[config.mk]
export PLATFORM = ihp-sg13g2
export DESIGN_NAME = data_sampling
export DESIGN_NICKNAME = d
export VERILOG_FILES = /design/src/rtl/uart_rx_pkg.sv /design/src/rtl/sync_2ff.sv /design/src/rtl/data_sampling.sv
export SDC_FILE = /design/constraint.sdc
export NUM_CORES = 1
export LEC_CHECK = 0
export BUFFER_PORTS_ARGS = -buffer_cell sg13g2_buf_2
export CAP_MARGIN = 20
export CORE_AREA = 18 18 98 101
export DETAILED_ROUTE_END_ITERATION = 6
export DIE_AREA = 0 0 116 119
export GPL_TIMING_DRIVEN = 0
export SETUP_SLACK_MARGIN = 0.1
export SLEW_MARGIN = 30
export SYNTH_ARGS = -nofsm -noshare
export SYNTH_HDL_FRONTEND = slang
export SYNTH_SLANG_ARGS = --single-unit
[constraint.sdc]
create_clock -name CLK -period 1.29 [get_ports CLK]
set_input_delay 0.0645 -clock CLK [delete_from_list [all_inputs] [get_ports CLK]]
set_output_delay 0.0645 -clock CLK [all_outputs]
set_load 0.005 [all_outputs]
[src/rtl/uart_rx_pkg.sv]
// Shared constants and helpers for the UART receive path.
// Holds the legal oversampling ratios, frame length and majority vote.
package uart_rx_pkg;

    localparam int PRESCALE_8     = 8;
    localparam int PRESCALE_16    = 16;
    localparam int PRESCALE_32    = 32;
    localparam int FRAME_BITS_DEF = 11;

    function automatic logic maj3(input logic a,
                                  input logic b,
                                  input logic c);
        return (a & b) | (a & c) | (b & c);
    endfunction

endpackage

[src/rtl/sync_2ff.sv]
// Two-flop synchronizer for a single asynchronous bit.
// Both flops reset to RST_VAL so the line looks idle out of reset.
module sync_2ff #(
    parameter logic RST_VAL = 1'b1
) (
    input  logic clk,
    input  logic rst,
    input  logic d,
    output logic q
);

    logic meta;

    always_ff @(posedge clk or posedge rst) begin
        if (rst) begin
            meta <= RST_VAL;
            q    <= RST_VAL;
        end else begin
            meta <= d;
            q    <= meta;
        end
    end

endmodule

[src/rtl/data_sampling.sv]
// Oversampled bit recovery: 3-sample majority vote around mid-bit.
// Tracks edge/bit position and strobes each recovered bit once.
module data_sampling
    import uart_rx_pkg::*;
#(
    parameter int PRESCALE_W = 6,
    parameter int FRAME_BITS = FRAME_BITS_DEF,
    parameter int BIT_CNT_W  = 4
) (
    input  logic                  CLK,
    input  logic                  RST,
    input  logic                  rx_in,
    input  logic [PRESCALE_W-1:0] prescale,
    input  logic                  samp_enable,
    output logic                  samp_data_out,
    output logic                  samp_valid,
    output logic [PRESCALE_W-1:0] edge_cnt,
    output logic [BIT_CNT_W-1:0]  bit_cnt,
    output logic                  bit_done
);

    localparam logic [PRESCALE_W-1:0] P8  = PRESCALE_W'(PRESCALE_8);
    localparam logic [PRESCALE_W-1:0] P16 = PRESCALE_W'(PRESCALE_16);
    localparam logic [PRESCALE_W-1:0] P32 = PRESCALE_W'(PRESCALE_32);
    localparam logic [BIT_CNT_W-1:0]  BIT_LAST = BIT_CNT_W'(FRAME_BITS - 1);

    logic                  rx_sync;
    logic [PRESCALE_W-1:0] p_q;
    logic [PRESCALE_W-1:0] p_legal;
    logic [PRESCALE_W-1:0] h;
    logic                  edge_last;
    logic                  s0;
    logic                  s1;

    sync_2ff #(
        .RST_VAL (1'b1)
    ) u_sync (
        .clk (CLK),
        .rst (RST),
        .d   (rx_in),
        .q   (rx_sync)
    );

    // Unsupported ratios fall back to the slowest-clock-safe 8x
    always_comb begin
        p_legal = P8;
        unique case (1'b1)
            (prescale == P16): p_legal = P16;
            (prescale == P32): p_legal = P32;
            default:           p_legal = P8;
        endcase
    end

    assign h         = p_q >> 1;
    assign edge_last = (edge_cnt == p_q - 1'b1);
    assign bit_done  = samp_enable & edge_last;

    always_ff @(posedge CLK or posedge RST) begin
        if (RST) begin
            p_q      <= P8;
            edge_cnt <= '0;
            bit_cnt  <= '0;
        end else if (!samp_enable) begin
            p_q      <= p_legal;
            edge_cnt <= '0;
            bit_cnt  <= '0;
        end else if (edge_last) begin
            edge_cnt <= '0;
            bit_cnt  <= (bit_cnt == BIT_LAST) ? '0 : bit_cnt + 1'b1;
        end else begin
            edge_cnt <= edge_cnt + 1'b1;
        end
    end

    // Vote uses the two stored samples plus the live one at H+1
    always_ff @(posedge CLK or posedge RST) begin
        if (RST) begin
            s0            <= 1'b1;
            s1            <= 1'b1;
            samp_data_out <= 1'b1;
            samp_valid    <= 1'b0;
        end else begin
            samp_valid <= 1'b0;
            if (samp_enable) begin
                if (edge_cnt == h - 1'b1) s0 <= rx_sync;
                if (edge_cnt == h)        s1 <= rx_sync;
                if (edge_cnt == h + 1'b1) begin
                    samp_data_out <= maj3(s0, s1, rx_sync);
                    samp_valid    <= 1'b1;
                end
            end
        end
    end

endmodule
Word level (Yosys, flattened, before mapping). Index checks and enable logic that the tools add are counted.

Register bits after elaboration: 22. Word-level logic and storage cells: 39.

Add/sub/neg operators: 5. Eq/ne operators: 8. Mux-type cells: 8. Bitwise gates (word level): 6. Reductions and logical operators: 3.

Operators by type and width (count): $eq 6x6->1 (3); $mux 4 (3); $mux 6 (2); $pmux 6 s2 (1); $add 5x1->6 const B (1); $add 6x1->6 const B (1); $eq 6x5->1 (1); $eq 6x5->1 const B (1); $eq 6x6->1 const B (1); $reduce_and 2->1 (3); $sub 5x1->6 const B (1); $sub 6x1->6 const B (1); $add 4x1->4 const B (1); $and 1x1->1 (4); $eq 4x4->1 const B (1); $mux 1 (2); $ne 2x1->1 const B (1); $or 1x1->1 (2).

Longest topological paths before layout.
Word-level depth: 4. Gate-level depth with buffers: 6.

Cells and area by module. From an unflattened synthesis, not the netlist that was laid out.

Cell total of the unflattened synthesis: 123. Area, all modules: 2013.9 um^2.

Modules (own cells, without submodules): data_sampling (times used 1, cells each 118, area each 1894.1 um^2, seq. area each 832.8 um^2); sync_2ff (times used 1, cells each 5, area each 119.8 um^2, seq. area each 98.0 um^2).

Least setup slack after synthesis. Ideal clock, no wire load.

Path type: register to register. From: reg edge_cnt[5]. To: reg bit_cnt[2]. Setup time: 0.127 ns. Data arrival time: 0.874 ns. Data required time: 1.163 ns. Setup slack: 0.289 ns. Cell stages (with the launch flop): 6. Path buffers: 0. Path through: dfrbpq_1 xor2_1 xnor2_1 nand4_1 or3_1 o21ai_1.

Word-level cells in the longest chain between the ends: 2.

RTL lines: start, declared (RTL line data_sampling.sv:17) `output logic [PRESCALE_W-1:0] edge_cnt,`; start signal, assigned (RTL line data_sampling.sv:71) `edge_cnt <= edge_cnt + 1'b1;`; $eq 6x6->1 (RTL line data_sampling.sv:55) `assign edge_last = (edge_cnt == p_q - 1'b1);`; $ne 2x1->1 (no line); end signal, assigned (RTL line data_sampling.sv:69) `bit_cnt <= (bit_cnt == BIT_LAST) ? '0 : bit_cnt + 1'b1;`; end, declared (RTL line data_sampling.sv:18) `output logic [BIT_CNT_W-1:0] bit_cnt,`.

Every way passes these cells. A chain may end at the register's enable or synchronous reset.

Worst setup path in the final report.
From: reg edge_cnt[0]. To: reg bit_cnt[1].

Same word-level chain as after synthesis.

==> impl_results.rst <==
.. list-table::
   :header-rows: 1

   * - Metric
     - Value
   * - Area share of the largest cell type after synthesis
     - 51.6%
   * - Vias per Instance
     - 5.66
   * - DRC errors left
     - 0
   * - Routed wire per std cell
     - 23.3 um
   * - Drt first-iter violations
     - 75
   * - Crit. End Element
     - flip-flop
   * - Number of buffers created by CTS
     - 5
   * - Clock transition at the register clock pins on the worst setup and hold paths after CTS
     - 0.04 ns
   * - Root buf cell
     - sg13g2_buf_4
   * - Layout Area Growth over Synthesis
     - 22.9%
   * - Hold path cells
     - 3
   * - Final HPWL DP
     - 2.52 mm
   * - Max-cap viol count
     - 0
   * - Metal2 WL
     - 1.86 mm
   * - Status
     - complete, no violations
   * - Source-to-sink clock delay at the later pin of the worst-skew pair
     - 0.18 ns
   * - Wire length of the first global-routing pass
     - 5.07 mm
   * - Post-synthesis instance area
     - 1800 um2
   * - Layout net count
     - 160
   * - Starting Density
     - 28.5%
   * - CP Buf/Inv Count
     - 0
   * - Share of final-layout standard cells stronger than drive strength 1
     - 24.8%
   * - Worst relative slew slack
     - 90.9%
   * - Leading cell type in the layout, fill and taps excluded
     - sg13g2_buf_2
   * - Max incr delay on CP
     - 0.28 ns
   * - H-tree depth reported by CTS
     - 2
   * - Number of placed I/O pins
     - 23
   * - Overall fraction of global-route tracks in use
     - 3.39%
   * - Flop and latch count out of synthesis
     - 19
   * - Distinct cell type count of the synthesized netlist
     - 24
   * - Number of nets with antenna violations after detailed routing
     - 0
   * - Type of the worst setup path
     - reg2reg
   * - Required time at the worst-slack endpoint
     - 1.35 ns
   * - Final worst-path cycle share
     - 86.9%
   * - Clock tree buffer depth
     - 2
   * - Number of global-route vias before repair
     - 828
   * - Core ar.
     - 6330 um2
   * - Synthesis warning total
     - 1
   * - Number of well-tap cells placed
     - 0
   * - Maximum frequency from static timing analysis
     - 892 MHz
   * - DP Cell Count
     - 130
   * - Areal power density over the cells
     - 563 nW/um2
   * - Synth Instances
     - 105
   * - Largest fanout on the critical path
     - 8
   * - Pins Over Slew Limit
     - 0
   * - Pre-CTS WS
     - 0.113 ns
   * - Actual slew at the worst max-slew pin
     - 0.228 ns
   * - Static leakage
     - 264 nW
   * - Cell family with the largest share of critical-path delay
     - simple AND/OR/NAND/NOR gates
   * - Setup repair after global routing missed its margin
     - false
   * - Count of cells along the worst register-to-register path
     - 4
   * - Wire length on Metal3
     - 1.54 mm
   * - First-pass iteration count of the detailed router
     - 4
   * - Worst clock skew
     - 0.00411 ns
   * - Portion of the post-synthesis area used by sequential elements
     - 51.6%
   * - Site Rows
     - 21
   * - Number of setup violations in the final report
     - 0
   * - Global-route congestion overflow total
     - 0
   * - Reg2reg start
     - edge_cnt[0]
   * - Maximum number of pins on one net before global-route repair
     - 9
   * - Number of nets produced by synthesis
     - 115
   * - Final Wtd Congestion
     - 0.491
   * - Mean Syn Cell Area
     - 17.2 um2
   * - Overall die area
     - 13,800 um2
   * - # clock sinks
     - 19
   * - Worst vdd rail ir drop
     - 3740 uV
   * - Metal4 Wirelength
     - 76 um
   * - Vias after detailed routing
     - 844
   * - Endpoint of the most critical register-to-register path
     - bit_cnt[1]
   * - Min-Delay Endpoint
     - p_q[5]
   * - Post-synthesis cell type with the largest combined area
     - sg13g2_dfrbpq_1
   * - Wirelength, routed
     - 3.48 mm
   * - Class of the tightest hold or removal check
     - in2reg
   * - Setup slack of the critical path after layout
     - 0.170 ns
   * - Initial antenna violation count
     - 0
   * - Arr. time, crit path
     - 1.18 ns
   * - Hold Vio Cnt, Final
     - 0
   * - TritonCTS clock tree
     - done
   * - Number of max-fanout violations in the final report
     - 0
   * - Die span in y
     - 119 um
   * - Hold_sp
     - prescale[5]
   * - Antenna diode instance count
     - 0
   * - Floorplan die width
     - 116 um
   * - Setup TNS Final
     - 0 ns
   * - Main area contributors after synthesis
     - sg13g2_dfrbpq_1 52%, sg13g2_xor2_1 5.6%, sg13g2_o21ai_1 5.5%
   * - Non-Filler Instances
     - 149
   * - Util after Layout
     - 35.1%
   * - Most frequent cells in the layout
     - 22 x sg13g2_buf_2, 15 x sg13g2_buf_1, 13 x sg13g2_dfrbpq_1, 11 x sg13g2_o21ai_1, 10 x sg13g2_nor2_1
   * - Count of buffers from port buffering
     - 21
   * - Post-layout minimum cycle time
     - 1.12 ns
   * - Slowest CP cell
     - sg13g2_dfrbpq_1
   * - Reg2reg setup slack
     - 0.17 ns
   * - Cell Chain, Critical Path
     - and3_2 > nand3_1 > or3_1 > a21oi_1
   * - Critical path startpoint category
     - flip-flop
## registers in the layout (all words and copies together), names as in the netlist
name and flops:
u_sync.meta 1, samp_valid 1, u_sync.q 1, s1 1, edge_cnt 6, bit_cnt 4
p_q 3, s0 1, samp_data_out 1
## where the power goes
group	internal, W	total [W]	switching (W)
Combinational	0.0000550	0.0000972	0.0000422
Sequential	0.000857	0.000882	0.0000250
Clock	0.000144	0.000270	0.000125
## layer usage
layer,GRT usage (%),up-vias,share of wire [%]
Metal1,-,458,-
Metal2,8.61,372,54
Metal3,5.41,14,44
Metal4,0,0,2.2
Metal5,0,-,0
## area by class of cell
class / count / area, um2
Multi-Input combinational cell: 78 / 811
Buffer: 1 / 23.6
Timing Repair Buffer: 38 / 325
Inverter: 7 / 38.1
Clock buffer: 5 / 72.6
Clock inverter: 1 / 5.44
Fill cell: 426 / 4110
Sequential cell: 19 / 942
## cell families (layout without fill, tap and decap cells)
| kind of cell | count (synthesis) | in the layout | synth area share, % |
|---|---|---|---|
| AO/OA/AOI/OAI | 16 | 16 | 8.45 |
| XOR/XNOR | 11 | 11 | 8.85 |
| buffers and inverters | 8 | 52 | 3.42 |
| flip-flops | 19 | 19 | 51.6 |
| multiplexers | 4 | 4 | 4.02 |
| AND/OR/NAND/NOR | 47 | 47 | 23.6 |
## metrics by stage
stage | area, um2 | power [W] | hold slack [ns]
after detailed placement | 2020 | 0.000984 | 0.185
after global placement | 1990 | 0.000974 | 0.177
after floorplan | 1800 | 0.000942 | 0.115
final | 2220 | 0.00125 | 0.0675
after global routing | 2220 | 0.00130 | 0.0592
after CTS | 2130 | 0.00125 | 0.0612
## timing repair
item                                    CTS  global route
endpoints found under the setup margin    2             8
resized for setup                         0             7
pin swaps                                 1             3
hold buffers                              1             0
hold endpoints to repair                  1             0
setup buffers                             2            10
## cells in the mapped netlist
cell type / n
sg13g2_a21oi_1: 3
sg13g2_a221oi_1: 1
sg13g2_a22oi_1: 1
sg13g2_and2_1: 3
sg13g2_and3_1: 2
sg13g2_buf_8: 1
sg13g2_dfrbpq_1: 19
sg13g2_inv_1: 7
sg13g2_mux2_1: 4
sg13g2_nand2_1: 8
sg13g2_nand2b_1: 4
sg13g2_nand3_1: 4
sg13g2_nand3b_1: 1
sg13g2_nand4_1: 1
sg13g2_nor2_1: 10
sg13g2_nor2b_1: 5
sg13g2_nor2b_2: 1
sg13g2_nor4_1: 4
sg13g2_o21ai_1: 11
sg13g2_or2_1: 1
sg13g2_or2_2: 1
sg13g2_or3_1: 2
sg13g2_xnor2_1: 4
sg13g2_xor2_1: 7
## worst min-delay path: stages
cell	delay, ns
sg13g2_buf_2	0.06
sg13g2_nand2b_1	0.05
sg13g2_o21ai_1	0.05
## worst max path at each step
stage,slack (ns),from,depth (start not counted),end
after global placement,0.17,edge_cnt[5],5,bit_cnt[2]
after CTS,0.13,edge_cnt[5],5,bit_cnt[1]
after floorplan,0.29,edge_cnt[5],5,bit_cnt[2]
after global routing,0.12,edge_cnt[5],6,bit_done
final,0.17,edge_cnt[0],4,bit_cnt[1]
after detailed placement,0.11,edge_cnt[5],5,bit_cnt[2]
No activity file was read; power rests on OpenSTA's default activity.
